### src/rtl/bridge_pkg.sv
// Shared definitions for the system bridge: memory access encodings,
// exception codes, timer register offsets and timer FSM state encoding.
package bridge_pkg;

   localparam int MEM_MODE_LEN = 2;
   localparam logic [MEM_MODE_LEN-1:0] MEM_MODE_NONE  = 2'd0;
   localparam logic [MEM_MODE_LEN-1:0] MEM_MODE_READ  = 2'd1;
   localparam logic [MEM_MODE_LEN-1:0] MEM_MODE_WRITE = 2'd2;

   localparam int MEM_TYPE_LEN = 2;
   localparam logic [MEM_TYPE_LEN-1:0] MEM_TYPE_BYTE = 2'd0;
   localparam logic [MEM_TYPE_LEN-1:0] MEM_TYPE_HALF = 2'd1;
   localparam logic [MEM_TYPE_LEN-1:0] MEM_TYPE_WORD = 2'd2;

   localparam int EXC_CODE_LEN = 5;
   localparam logic [EXC_CODE_LEN-1:0] EXC_CODE_NONE = 5'd0;
   localparam logic [EXC_CODE_LEN-1:0] EXC_CODE_ADEL = 5'd4;
   localparam logic [EXC_CODE_LEN-1:0] EXC_CODE_ADES = 5'd5;

   // Byte offsets of the timer registers inside a 16-byte block
   localparam logic [3:0] TIMER_CTRL_OFF   = 4'h0;
   localparam logic [3:0] TIMER_PRESET_OFF = 4'h4;
   localparam logic [3:0] TIMER_COUNT_OFF  = 4'h8;

   // Word selects derived from the byte offsets (addr[3:2])
   localparam logic [1:0] TIMER_SEL_CTRL   = TIMER_CTRL_OFF[3:2];
   localparam logic [1:0] TIMER_SEL_PRESET = TIMER_PRESET_OFF[3:2];
   localparam logic [1:0] TIMER_SEL_COUNT  = TIMER_COUNT_OFF[3:2];

   typedef enum logic [1:0] {
      TIMER_ST_IDLE = 2'd0,
      TIMER_ST_LOAD = 2'd1,
      TIMER_ST_CNT  = 2'd2,
      TIMER_ST_INT  = 2'd3
   } timer_state_e;

   // CTRL keeps only four bits; the rest of the word reads as zero
   function automatic logic [31:0] timer_ctrl_word(input logic [3:0] ctrl);
      return {28'd0, ctrl};
   endfunction

endpackage

### src/rtl/bridge_timer.sv
// One memory-mapped timer: CTRL/PRESET/COUNT registers, countdown FSM and
// interrupt flag. Register writes take priority over the FSM on the same edge.
module timer
   import bridge_pkg::*;
(
   input  logic        clk,
   input  logic        reset,
   input  logic        we,
   input  logic [1:0]  reg_sel,
   input  logic [31:0] write_data,
   output logic [31:0] read_data,
   output logic        irq
);

   logic [3:0]   ctrl_q, ctrl_d;
   logic [31:0]  preset_q, preset_d;
   logic [31:0]  count_q, count_d;
   logic         flag_q, flag_d;
   timer_state_e state_q, state_d;

   logic wr_cfg;
   logic auto_reload;

   assign wr_cfg      = we && ((reg_sel == TIMER_SEL_CTRL) || (reg_sel == TIMER_SEL_PRESET));
   assign auto_reload = (ctrl_q[2:1] == 2'b01);
   assign irq         = flag_q & ctrl_q[3];

   // Next-state: a CTRL/PRESET write restarts the timer, otherwise run the FSM
   always_comb begin
      ctrl_d   = ctrl_q;
      preset_d = preset_q;
      count_d  = count_q;
      flag_d   = flag_q;
      state_d  = state_q;
      if (wr_cfg) begin
         if (reg_sel == TIMER_SEL_CTRL) begin
            ctrl_d = write_data[3:0];
         end else begin
            preset_d = write_data;
         end
         state_d = TIMER_ST_IDLE;
         flag_d  = 1'b0;
      end else begin
         unique case (state_q)
            TIMER_ST_IDLE: begin
               if (ctrl_q[0]) state_d = TIMER_ST_LOAD;
            end
            TIMER_ST_LOAD: begin
               count_d = preset_q;
               state_d = TIMER_ST_CNT;
            end
            TIMER_ST_CNT: begin
               if (!ctrl_q[0]) begin
                  state_d = TIMER_ST_IDLE;
               end else if (count_q > 32'd1) begin
                  count_d = count_q - 32'd1;
               end else begin
                  // Expiry; a PRESET of 0 lands here too and behaves like 1
                  count_d = 32'd0;
                  flag_d  = 1'b1;
                  if (auto_reload) begin
                     state_d = TIMER_ST_INT;
                  end else begin
                     ctrl_d[0] = 1'b0;
                     state_d   = TIMER_ST_IDLE;
                  end
               end
            end
            TIMER_ST_INT: begin
               flag_d  = 1'b0;
               state_d = TIMER_ST_LOAD;
            end
            default: state_d = TIMER_ST_IDLE;
         endcase
      end
   end

   // Register all timer state; async active-low reset clears everything
   always_ff @(posedge clk or negedge reset) begin
      if (!reset) begin
         ctrl_q   <= 4'd0;
         preset_q <= 32'd0;
         count_q  <= 32'd0;
         flag_q   <= 1'b0;
         state_q  <= TIMER_ST_IDLE;
      end else begin
         ctrl_q   <= ctrl_d;
         preset_q <= preset_d;
         count_q  <= count_d;
         flag_q   <= flag_d;
         state_q  <= state_d;
      end
   end

   // Register read mux; select 3 is unmapped and reads zero
   always_comb begin
      read_data = 32'd0;
      unique case (reg_sel)
         TIMER_SEL_CTRL:   read_data = timer_ctrl_word(ctrl_q);
         TIMER_SEL_PRESET: read_data = preset_q;
         TIMER_SEL_COUNT:  read_data = count_q;
         default:          read_data = 32'd0;
      endcase
   end

endmodule

### src/rtl/bridge.sv
// System bridge behind the memory stage: address decode, combinational
// exception and read path, and two timers whose irqs go to CP0.
// The access-size port is called mem_type because "type" is a reserved word.
module bridge
   import bridge_pkg::*;
#(
   parameter logic [31:0] TIMER0_BASE = 32'h0000_7f00,
   parameter logic [31:0] TIMER1_BASE = 32'h0000_7f10
) (
   input  logic                    clk,
   input  logic                    reset,
   input  logic [31:0]             addr,
   input  logic [31:0]             write_data,
   input  logic [MEM_TYPE_LEN-1:0] mem_type,
   input  logic [MEM_MODE_LEN-1:0] mode,
   input  logic                    int_req,
   output logic [31:0]             read_data,
   output logic [EXC_CODE_LEN-1:0] exc,
   output logic [1:0]              irq
);

   logic [1:0]  reg_sel;
   logic        hit0, hit1, mapped;
   logic        commit;
   logic [31:0] rd0, rd1;
   logic [1:0]  unused_addr;

   // Byte-lane bits do not take part in decode
   assign unused_addr = addr[1:0];

   assign reg_sel = addr[3:2];
   assign hit0    = (addr[31:4] == TIMER0_BASE[31:4]);
   assign hit1    = (addr[31:4] == TIMER1_BASE[31:4]);
   assign mapped  = (hit0 || hit1) && (reg_sel != 2'b11);

   // Classify the access: bad address or non-word size faults, COUNT is read-only
   always_comb begin
      exc = EXC_CODE_NONE;
      unique case (mode)
         MEM_MODE_READ: begin
            if (!mapped || (mem_type != MEM_TYPE_WORD)) exc = EXC_CODE_ADEL;
         end
         MEM_MODE_WRITE: begin
            if (!mapped || (mem_type != MEM_TYPE_WORD) || (reg_sel == TIMER_SEL_COUNT))
               exc = EXC_CODE_ADES;
         end
         default: exc = EXC_CODE_NONE;
      endcase
   end

   // Return the selected register only for a clean read
   always_comb begin
      read_data = 32'd0;
      if ((mode == MEM_MODE_READ) && (exc == EXC_CODE_NONE)) begin
         read_data = hit0 ? rd0 : rd1;
      end
   end

   // A pending interrupt/exception cancels the store
   assign commit = (mode == MEM_MODE_WRITE) && (exc == EXC_CODE_NONE) && !int_req;

   timer u_timer0 (
      .clk        (clk),
      .reset      (reset),
      .we         (commit && hit0),
      .reg_sel    (reg_sel),
      .write_data (write_data),
      .read_data  (rd0),
      .irq        (irq[0])
   );

   timer u_timer1 (
      .clk        (clk),
      .reset      (reset),
      .we         (commit && hit1),
      .reg_sel    (reg_sel),
      .write_data (write_data),
      .read_data  (rd1),
      .irq        (irq[1])
   );

endmodule

### config.mk
export PLATFORM = asap7
export DESIGN_NAME = bridge
export DESIGN_NICKNAME = d
export VERILOG_FILES = /design/src/rtl/bridge_pkg.sv /design/src/rtl/bridge_timer.sv /design/src/rtl/bridge.sv
export SDC_FILE = /design/constraint.sdc
export NUM_CORES = 1
export LEC_CHECK = 0
export ABC_AREA = 1
export BUFFER_PORTS_ARGS = -buffer_cell BUFx2_ASAP7_75t_R
export CAP_MARGIN = 30
export CORE_MARGIN = 1
export CORE_UTILIZATION = 40
export CORNER = TC
export CTS_CLUSTER_DIAMETER = 20
export DETAILED_ROUTE_END_ITERATION = 8
export SLEW_MARGIN = 20
export SYNTH_ARGS = -nofsm -noshare
export SYNTH_HDL_FRONTEND = slang
export SYNTH_SLANG_ARGS = --single-unit
export TNS_END_PERCENT = 5
### constraint.sdc
# times in ps, capacitances in fF
create_clock -name clk -period 690 [get_ports clk]
set_input_delay 138 -clock clk [delete_from_list [all_inputs] [get_ports clk]]
set_output_delay 138 -clock clk [all_outputs]
set_load 5 [all_outputs]
==> results by group, run 1 <==
Power and ir drop
  – P_leak: 0.155 µW
  – Max VDD drop: 0.00171 V
  – Power Density: roughly 2400 mW/mm²

Yosys
  – Yosys cell types: 36
  – Post-synthesis sequential area ratio: 33.9%
  – Top cells by count, synth: INVx1 (191), NAND2x1 (167), DFFASRHQNx1 (142), OAI21x1 (134), NOR2x1 (72)
  – Top-count cell post-synth: INVx1
  – Post-synthesis instance total: 1231
  – FFs w/ async S/R, synth: 100%
  – Area leader, netlist: DFFASRHQNx1
  – Ys flop type: DFFASRHQNx1
  – Mapped cell area: roughly 160 µm²
  – Synth top area share: 33.9%
  – FF+latch count, synth: 142
  – Synth warn: 1
  – Largest cells by area after synthesis: DFFASRHQNx1 (34%), OAI21x1 (9.8%), NAND2x1 (9.2%)
  – Avg Cell Area, Syn: 0.129 µm²

Die
  – Die Area: 481 µm²
  – Total I/O pin count: 110
  – Num rows: 73
  – Core area: 392 µm²
  – Die H: 21.9 µm
  – Initial Utilization: approximately 40%
  – Die width: 21.9 µm

Clocking
  – Hold-fix buffers, CTS: 0
  – CTS Sinks: around 140
  – Root buf cell: BUFx4
  – Total CTS buffers: 17
  – Clock buffer depth: 2
  – Worst skew pair latency: ~90 ps
  – CTS tree: done
  – Clk pin slew, worst setup/hold paths: 16 ps
  – # H-tree levels: 4
  – Post-CTS setup buffers: 0
  – Post-CTS Resized: 0

Route
  – Post-DR wirelength/cell: between 2 and 2.5 µm
  – Number of vias per cell: 7.19
  – DRC viols: 0
  – Iter 0 DRT Violations: 217
  – Vias: 11600
  – ANT nets after route: 0
  – Total wire length: 3860 µm
  – DRT Pass-1 Iters: 5

Cells and area
  – Fillers: 2106
  – # diodes: 0
  – Layout cell share with drive strength beyond 1: 22.4%
  – Multi-input logic area: roughly 89 µm²
  – Post-layout util: approximately 45%
  – Finished Layout Cells: 1609
  – Reg area: approximately 54 µm²
  – Nets: 1521
  – Layout Area Growth over Synthesis: 11.9%

Timing
  – Crit path setup slack, layout: 86.7 ps
  – Fin Setup TNS: 0 ps
  – Max-slew violation count: 0
  – Clock Skew: 6.12 ps
  – RSZ-0062 raised after global routing: no
  – Final Hold Vio Count: 0
  – Final period utilization: 87.4%
  – Max Clock Freq: approximately 1.7 GHz
  – Hold Slack: around 61 ps
  – Min Clock Period, post-route: a little over 600 ps
  – Slew HR: a little over a third
  – Slew @ Worst Pin: 207 ps
  – Final setup viols: 0

Setup path
  – CP max-delay cell: BUFx3
  – Crit path capture type: output port
  – Type of the worst setup path: input port to output port
  – Worst Path Buf+Inv: 5
  – Critical path cell sequence: BUFx2 > INVx1 > NOR2x1 > BUFx3 > INVx1 > OA22x2 > OA21x2 > NOR2x1 > OA21x2 > BUFx2
  – Worst Path Max Fanout: 21
  – Worst Setup Start Kind: input port
  – CP Data Arrival Time: 465 ps
  – Crit-path leading delay family: buffers and inverters
  – Critical path's largest stage delay: 50 ps
  – Critical Path RT: 552 ps

GRT
  – Vias in the first global route: 10300
  – Largest net degree at the start of global routing: 88
  – First-pass GRT wire length: ~5800 µm
  – Grt ovf: 0
  – GRT Resource Usage Total: approximately 9.7%

Place
  – Estimated wirelength of the detail-placed design: 2900 µm
  – Routability cong.: 0.586
  – Inst Count DP: between 1500 and 2000
  – PortBufs: about 100
  – Pre-CTS setup slack: 87.2 ps

Job
  – Max-Cap Viols: 0

Hold path
  – Hold WC Path Type: flip-flop to flip-flop

Run status
  – Status: finished, final reports clean
[sequential cells by signal (all words and copies together), names as in the netlist]
signal	cells
u_timer0.state_q	2
u_timer0.count_q	32
u_timer1.preset_q	32
u_timer1.count_q	32
u_timer1.flag_q	1
u_timer0.preset_q	32
u_timer1.state_q	2
u_timer0.flag_q	1
u_timer0.ctrl_q	4
u_timer1.ctrl_q	4
[per-layer routing]
metal,wire (µm),global-route usage [%],share of wire [%],vias to the layer above
M4,354,3.30,9.2,49
M3,1910,19.4,50,574
M6,0,0,0,0
M1,-,-,-,4330
M7,0,0,0,-
M2,1550,23.7,40,6619
M5,36,1.21,0.93,0
[placed cells by master (no fill, tap or decap), types with 18 or more instances in the layout]
cell type and instances:
AND3x1 49, BUFx10 18, AO21x1 61, AO22x1 60, NAND2x2 31, AOI22x1 41
INVx1 191, NAND2x1 167, OA21x2 32, AOI21x1 23, DFFASRHQNx1 142, TIEHIx1 142
XOR2x2 40, BUFx2 104, NOR2x1 72, OAI21x1 134, AND2x2 51
[worst reg2reg max path: stages, from the launching register on]
cell and delay, ps:
DFFASRHQNx1 77, INVx1 30, OR4x1 41, OR4x1 43, OAI21x1 44, INVx2 86
AO21x1 53, NOR2x1 18, NAND2x1 14, OAI21x1 9
[area by class of cell]
| type | instances | share of cell area [%] |
|---|---|---|
| multi-input cells | 824 | 50.3 |
| flip-flops and latches | 142 | 30.3 |
| repair buffers | 124 | 5.79 |
| inverters | 196 | 4.86 |
| tie cells | 145 | 3.57 |
| well taps | 146 | 2.40 |
| clock buffers | 21 | 2.26 |
| clock inverters | 11 | 0.558 |
[final timing paths]
path / from / end / slack [ps] / depth (start not counted)
min reg2reg: u_timer0.count_q[28]$_DFFE_PN0P_ / u_timer0.count_q[28]$_DFFE_PN0P_ / 61 / 1
max: addr[2] / read_data[0] / 87 / 10
min: u_timer0.count_q[28]$_DFFE_PN0P_ / u_timer0.count_q[28]$_DFFE_PN0P_ / 61 / 1
min in group asynchronous: reset / u_timer1.count_q[25]$_DFFE_PN0P_ / 69 / 1
max reg2reg: u_timer1.count_q[22]$_DFFE_PN0P_ / u_timer1.state_q[1]$_DFFE_PN0P_ / 254 / 9
max in group asynchronous: reset / u_timer0.preset_q[5]$_DFFE_PN0P_ / 434 / 4
[cells by family after synthesis]
kind of cell	after synthesis	share of synthesized area (%)
AO/OA/AOI/OAI	366	27.0
XOR/XNOR	42	4.24
buffers and inverters	263	9.77
flip-flops	142	33.9
other	2	0.0551
AND/OR/NAND/NOR	416	25.1
[report_power, final]
group	internal [µW]	switching (µW)
combinational	11.7	27.4
clock	128	108
sequential	151	0.00000346
total	290	135
[stage by stage]
step                area, µm²  power, µW
detailed placement        172        193
global placement          172        192
global route              178        439
CTS                       177        427
finish                    178        426
floorplan                 165        176
(Power assumes the default switching activity.)
==> inputs of run 2 (changes only) <==
SKIP_CTS_REPAIR_TIMING = 1   (was unset)
clock period = 670 ps   (was 690 ps; I/O delays follow)
==> run 2 against run 1 <==
Clock power up 6%. Critical path depth unchanged. Hold slack worse by 11 ps. Power up 5.0%. Sequential share of layout area down 0.12 points. Routed wire length down 1.3%. Sequential power up 3%. Non-clock buffer count up 4. Largest cell class unchanged.
==> results by group, run 2 (synthesis results as in run 1) <==
Timing
  – Max-slew violation count: 0 (unchanged)
  – Final setup viols: 0 (unchanged)
  – Slew @ Worst Pin: 201 ps (-6.42 ps)
  – Final period utilization: 86.7%
  – Final Hold Vio Count: 0 (unchanged)
  – Hold Slack: 49.1 ps (-11.5 ps)
  – Slew HR: 37.2% (+2.0 points)
  – Clock Skew: 6.36 ps (+0.239 ps)
  – Max Clock Freq: ~1.7 GHz
  – Fin Setup TNS: 0 ps (unchanged)
  – Min Clock Period, post-route: around 580 ps
  – RSZ-0062 raised after global routing: no

GRT
  – Grt ovf: 0 (unchanged)
  – First-pass GRT wire length: 5780 µm (-0.46%)
  – GRT Resource Usage Total: 9.68% (-0.073 points)
  – Largest net degree at the start of global routing: 83 (-5.7%)
  – Vias in the first global route: 10300 (+0.039%)

Setup path
  – Worst r2r src: u_timer1.count_q[22]$_DFFE_PN0P_
  – Type of the worst setup path: input port to output port
  – R2r setup slk: 234 ps (-19 ps)
  – Worst reg2reg endpoint: u_timer1.state_q[1]$_DFFE_PN0P_
  – CP max-delay cell: INVx1
  – Critical path's largest stage delay: 55 ps (+5 ps)
  – Critical path cell sequence: BUFx2 > INVx1 > NOR2x1 > BUFx3 > INVx1 > OA22x2 > OA21x2 > NOR2x1 > OA21x2 > BUFx2
  – Crit-path leading delay family: buffers and inverters
  – Worst r2r path cells: 9 (unchanged)
  – Critical Path RT: 536 ps (-16 ps)
  – Worst Setup Start Kind: input port
  – Crit path capture type: output port
  – Critical path launch point: addr[2]
  – Worst Path Max Fanout: 42 (+100%)
  – Worst Path Buf+Inv: 5 (unchanged)
  – CP Data Arrival Time: 447 ps (-18 ps)

Die
  – Die H: 21.9 µm (unchanged)
  – Total I/O pin count: 110 (unchanged)
  – Die Area: 481 µm² (unchanged)
  – Num rows: 73 (unchanged)
  – Core area: 392 µm² (unchanged)
  – Initial Utilization: 40.5% (unchanged)
  – Die width: 21.9 µm (unchanged)

Hold path
  – Hold WC Path Type: input port to asynchronous set/reset pin

Cells and area
  – Layout cell share with drive strength beyond 1: 22.6% (+0.21 points)
  – Nets: 1525 (+0.26%)
  – Fillers: 2140 (+1.6%)
  – Finished Layout Cells: 1613 (+0.25%)
  – Reg area: 53.8 µm² (unchanged)
  – # diodes: 0 (unchanged)
  – Most common cell after layout, fill and taps aside: INVx1
  – Multi-input logic area: 89.4 µm² (unchanged)
  – Most frequent cells in the layout: INVx1 (191), NAND2x1 (167), DFFASRHQNx1 (142), TIEHIx1 (142), OAI21x1 (134)
  – Layout Area Growth over Synthesis: 12.4%

Route
  – ANT nets after route: 0 (unchanged)
  – Vias: 11500 (-0.76%)
  – M4 WL: 370 µm (+4.5%)
  – DRC viols: 0 (unchanged)
  – Post-DR wirelength/cell: 2.36 µm (-1.6%)
  – DR WL M3: 1880 µm (-1.6%)
  – Total wire length: 3810 µm (-1.3%)
  – DRT Pass-1 Iters: 4 (-1)
  – Number of vias per cell: 7.12 (-1.0%)
  – WL M2: 1500 µm (-3.5%)
  – Iter 0 DRT Violations: 202 (-6.9%)

Clocking
  – Total CTS buffers: 17 (unchanged)
  – CTS tree: done
  – Root buf cell: BUFx4
  – # H-tree levels: 4 (unchanged)
  – Clock buffer depth: 2 (unchanged)
  – Clk pin slew, worst setup/hold paths: 15 ps (about the same)
  – Worst skew pair latency: 89 ps (about the same)
  – CTS Sinks: 142 (unchanged)

Job
  – Max-Cap Viols: 0 (unchanged)

Place
  – PortBufs: 104 (unchanged)
  – Inst Count DP: 1579 (+0.25%)
  – Estimated wirelength of the detail-placed design: 2870 µm (-0.84%)
  – Routability cong.: 0.571 (-2.6%)

Run status
  – Status: finished, final reports clean

Power and ir drop
  – P_leak: 0.156 µW (+1.1%)
  – Power Density: 2500 mW/mm² (+4.6%)
  – Max VDD drop: 0.00203 V (+18%)
==> run 2: area by class of cell <==
type | instances | area share [%]
Multi-Input combinational cell | 824 | 50.1
Sequential cell | 142 | 30.2
Timing Repair Buffer | 128 | 6.03
Inverter | 196 | 4.84
Tie cell | 145 | 3.55
Clock buffer | 25 | 2.62
Tap cell | 146 | 2.39
Clock inverter | 7 | 0.319
==> run 2: routing by layer <==
layer | GRT usage [%] | part of all wire (%) | vias up
M5 | 1.54 | 1.4 | 2
M3 | 19.3 | 49 | 605
M7 | 0 | 0 | -
M1 | - | - | 4338
M2 | 23.2 | 39 | 6487
M4 | 3.11 | 9.7 | 52
M6 | 0 | 0 | 0
==> run 2: where the power goes <==
group          switching [µW]  internal, µW  leakage [µW]
Sequential         0.00000360           155        0.0224
Combinational            28.1          12.1         0.126
Clock                     105           146       0.00751
Total                     133           314         0.156
==> run 2: worst reg2reg max path: stages, from the launching register on <==
cell and delay, ps:
DFFASRHQNx1 77, INVx1 31, OR4x1 42, OR4x1 43, OAI21x1 43, INVx2 85, AO21x1 53, NOR2x1 18
NAND2x1 14, OAI21x1 9
==> run 2: how the worst max path moves through the flow <==
stage,endpoint,slack (ps),depth (start not counted)
after floorplan,read_data[0],187,8
after global placement,read_data[0],89,10
after detailed placement,read_data[0],88,10
after CTS,read_data[0],88,10
after global routing,read_data[0],74,10
final,read_data[0],89,10
==> run 2: stage by stage <==
step,power [µW],utilization [%],setup slack [ps],instance area (µm²)
after detailed placement,198,44.0,88.4,172
final,447,45.6,88.8,178
after global routing,461,45.6,73.8,178
after floorplan,181,-,187,165
after CTS,449,45.4,87.6,178
after global placement,198,44.0,89.3,172
==> inputs of run 3 (changes only) <==
ABC_AREA = 0   (was 1)
CTS_BUF_LIST = BUFx8_ASAP7_75t_R   (was unset)
==> run 3 against run 2 <==
Hold slack better by 15 ps. First-iteration DRC count up 70%. Critical path depth shrank 2. Die area down 14%. Core utilization increased by 0.49 points. Routed wire length fell by 4.4%. Register-to-register slack worse by 17 ps. Clock-buffer cell count down 7.
==> results by group, run 3 <==
GRT
  – First-pass GRT wire length: 5510 µm (-4.7%)
  – Largest net degree at the start of global routing: 76 (-8.4%)
  – Grt ovf: 0 (unchanged)
  – GRT Resource Usage Total: 10.7% (+1.0 points)
  – Vias in the first global route: 9667 (-6.2%)

Place
  – Estimated wirelength of the detail-placed design: 2540 µm (-11%)
  – Inst Count DP: 1302 (-18%)
  – PortBufs: 104 (unchanged)
  – Routability cong.: 0.585 (+2.5%)

Timing
  – Max-slew violation count: 0 (unchanged)
  – Final period utilization: 95.0% (+8.3 points)
  – Final Hold Vio Count: 0 (unchanged)
  – Slew HR: 23.3% (-14 points)
  – Slew @ Worst Pin: 245 ps (+44.4 ps)
  – Final setup viols: 0 (unchanged)
  – Max Clock Freq: 1.57 GHz (-8.7%)
  – Fin Setup TNS: 0 ps (unchanged)
  – RSZ-0062 raised after global routing: no
  – Clock Skew: 4.85 ps (-1.52 ps)
  – Min Clock Period, post-route: 636 ps (+55.3 ps)

Yosys
  – Area leader, netlist: DFFASRHQNx1
  – Post-synthesis instance total: 990 (-20%)
  – Ys flop type: DFFASRHQNx1
  – Top cells by count, synth: DFFASRHQNx1 (142), INVx1 (106), AO21x1 (101), OAI22x1 (74), BUFx2 (68)
  – Post-synthesis simple-gate area fraction: 17.2% (-7.9 points)
  – Top-count cell post-synth: DFFASRHQNx1
  – FF+latch count, synth: 142 (unchanged)
  – Largest family of logic cells by synthesized area: compound AO/OA/AOI/OAI gates
  – Xor/xnor cell area share of the yosys netlist: 0.119% (-4.1 points)
  – Post-synthesis sequential area ratio: 39.9% (+6.0 points)
  – FFs w/ async S/R, synth: 100% (unchanged)
  – Synth top area share: 39.9% (+6.0 points)
  – Avg Cell Area, Syn: 0.136 µm² (+5.5%)
  – Compound-Gate Fraction of Synth Area: 34.1% (+7.1 points)
  – Mapped cell area: 135 µm² (-15%)
  – Largest cells by area after synthesis: DFFASRHQNx1 (40%), OAI22x1 (8.0%), AO21x1 (6.6%)
  – Synth warn: 1 (unchanged)
  – Adder-Cell Fraction of Synth Area: 0% (unchanged)
  – Yosys cell types: 39 (+8.3%)

Die
  – Total I/O pin count: 110 (unchanged)
  – Die Area: 414 µm² (-14%)
  – Die H: 20.4 µm (-7.2%)
  – Initial Utilization: 40.7% (+0.15 points)
  – Die width: 20.4 µm (-7.2%)
  – Core area: 331 µm² (-15%)
  – Num rows: 67 (-8.2%)

Cells and area
  – Layout cell share with drive strength beyond 1: 24.0% (+1.4 points)
  – Most frequent cells in the layout: DFFASRHQNx1 (142), TIEHIx1 (142), INVx1 (106)
  – Nets: 1259 (-17%)
  – # diodes: 0 (unchanged)
  – Fillers: 1837 (-14%)
  – Layout Area Growth over Synthesis: 13.2%
  – Finished Layout Cells: 1335 (-17%)

Clocking
  – Worst skew pair latency: 66 ps (-23 ps)
  – CTS tree: done
  – Root buf cell: BUFx8
  – Clk pin slew, worst setup/hold paths: 18 ps (+4 ps)
  – # H-tree levels: 4 (unchanged)
  – Total CTS buffers: 17 (unchanged)
  – CTS Sinks: 142 (unchanged)
  – Clock buffer depth: 2 (unchanged)

Setup path
  – CP Data Arrival Time: 502 ps (+55 ps)
  – Critical Path RT: 536 ps (about the same)
  – Worst Setup Start Kind: input port
  – Crit path capture type: output port
  – Worst Path Max Fanout: 63 (+50%)
  – Type of the worst setup path: input port to output port

Route
  – ANT nets after route: 0 (unchanged)
  – Number of vias per cell: 8.35 (+17%)
  – DRT Pass-1 Iters: 4 (unchanged)
  – Post-DR wirelength/cell: 2.73 µm (+16%)
  – Vias: 11100 (-3.0%)
  – Total wire length: 3640 µm (-4.4%)
  – DRC viols: 0 (unchanged)
  – Iter 0 DRT Violations: 343 (+70%)

Hold path
  – Hold WC Path Type: flip-flop to flip-flop

Job
  – Max-Cap Viols: 0 (unchanged)

Power and ir drop
  – Max VDD drop: 0.00119 V (-41%)
  – Power Density: 2740 mW/mm² (+9.3%)
  – P_leak: 0.127 µW (-19%)

Run status
  – Status: finished, final reports clean
[run 3: final cells by class]
class / instances / area, µm² / area share [%]
clock buffers: 18 / 3.15 / 2.07
clock inverters: 14 / 1.33 / 0.870
inverters: 108 / 4.75 / 3.12
multi-input cells: 652 / 69.2 / 45.4
flip-flops and latches: 142 / 53.8 / 35.3
well taps: 134 / 3.91 / 2.56
tie cells: 145 / 6.34 / 4.16
repair buffers: 122 / 10.0 / 6.56
[run 3: cells by family after synthesis]
logic type,count (synthesis)
AO/OA/AOI/OAI,401
XOR/XNOR,1
AND/OR/NAND/NOR,250
flip-flops,142
buffers and inverters,194
other,2
[run 3: power breakdown]
group	switching [µW]	leakage, µW	total (µW)	internal (µW)
registers	0.0000534	0.0244	172	172
clock network	104	0.00554	204	99.5
logic	29.1	0.0969	41.6	12.4
[run 3: final timing paths]
kind	endpoint	slack (ps)	from	cells past startpoint
setup / recovery	read_data[14]	34	addr[2]	8
hold / removal	u_timer1.count_q[31]$_DFFE_PN0P_	64	u_timer1.count_q[31]$_DFFE_PN0P_	1
setup reg to reg	u_timer1.count_q[1]$_DFFE_PN0P_	217	u_timer1.state_q[1]$_DFFE_PN0P_	5
hold reg to reg	u_timer1.count_q[31]$_DFFE_PN0P_	64	u_timer1.count_q[31]$_DFFE_PN0P_	1
max in group asynchronous	u_timer1.preset_q[21]$_DFFE_PN0P_	467	reset	2
min in group asynchronous	u_timer0.preset_q[3]$_DFFE_PN0P_	79	reset	1
[run 3: metrics by stage]
| stage | utilization [%] | hold WS, ps | cell area [µm²] | setup slack (ps) | power [µW] |
|---|---|---|---|---|---|
| 2_1_floorplan | - | 59.5 | 141 | 115 | 200 |
| 3_3_place_gp | 44.4 | 63.5 | 147 | 86.3 | 217 |
| 3_5_place_dp | 44.6 | 64.5 | 148 | 85.1 | 217 |
| 4_1_cts | 46.0 | 63.8 | 152 | 84.9 | 418 |
| 5_1_grt | 46.0 | 66.4 | 152 | 30.6 | 429 |
| 6_report | 46.0 | 63.9 | 152 | 33.6 | 417 |
[run 3: routing by layer]
layer	GRT usage [%]	up-vias	wire length [µm]
M5	3.21	0	140
M4	1.61	136	302
M7	0	-	0
M1	-	3894	-
M2	26.3	6367	1410
M6	0	0	0
M3	21.3	747	1790
[run 3: worst max-delay path, stage by stage]
cell     delay (ps)
BUFx2            34
INVx1            53
NAND2x1          28
BUFx10           40
OAI22x1          40
OR3x1            37
OA211x2          38
BUFx2            29
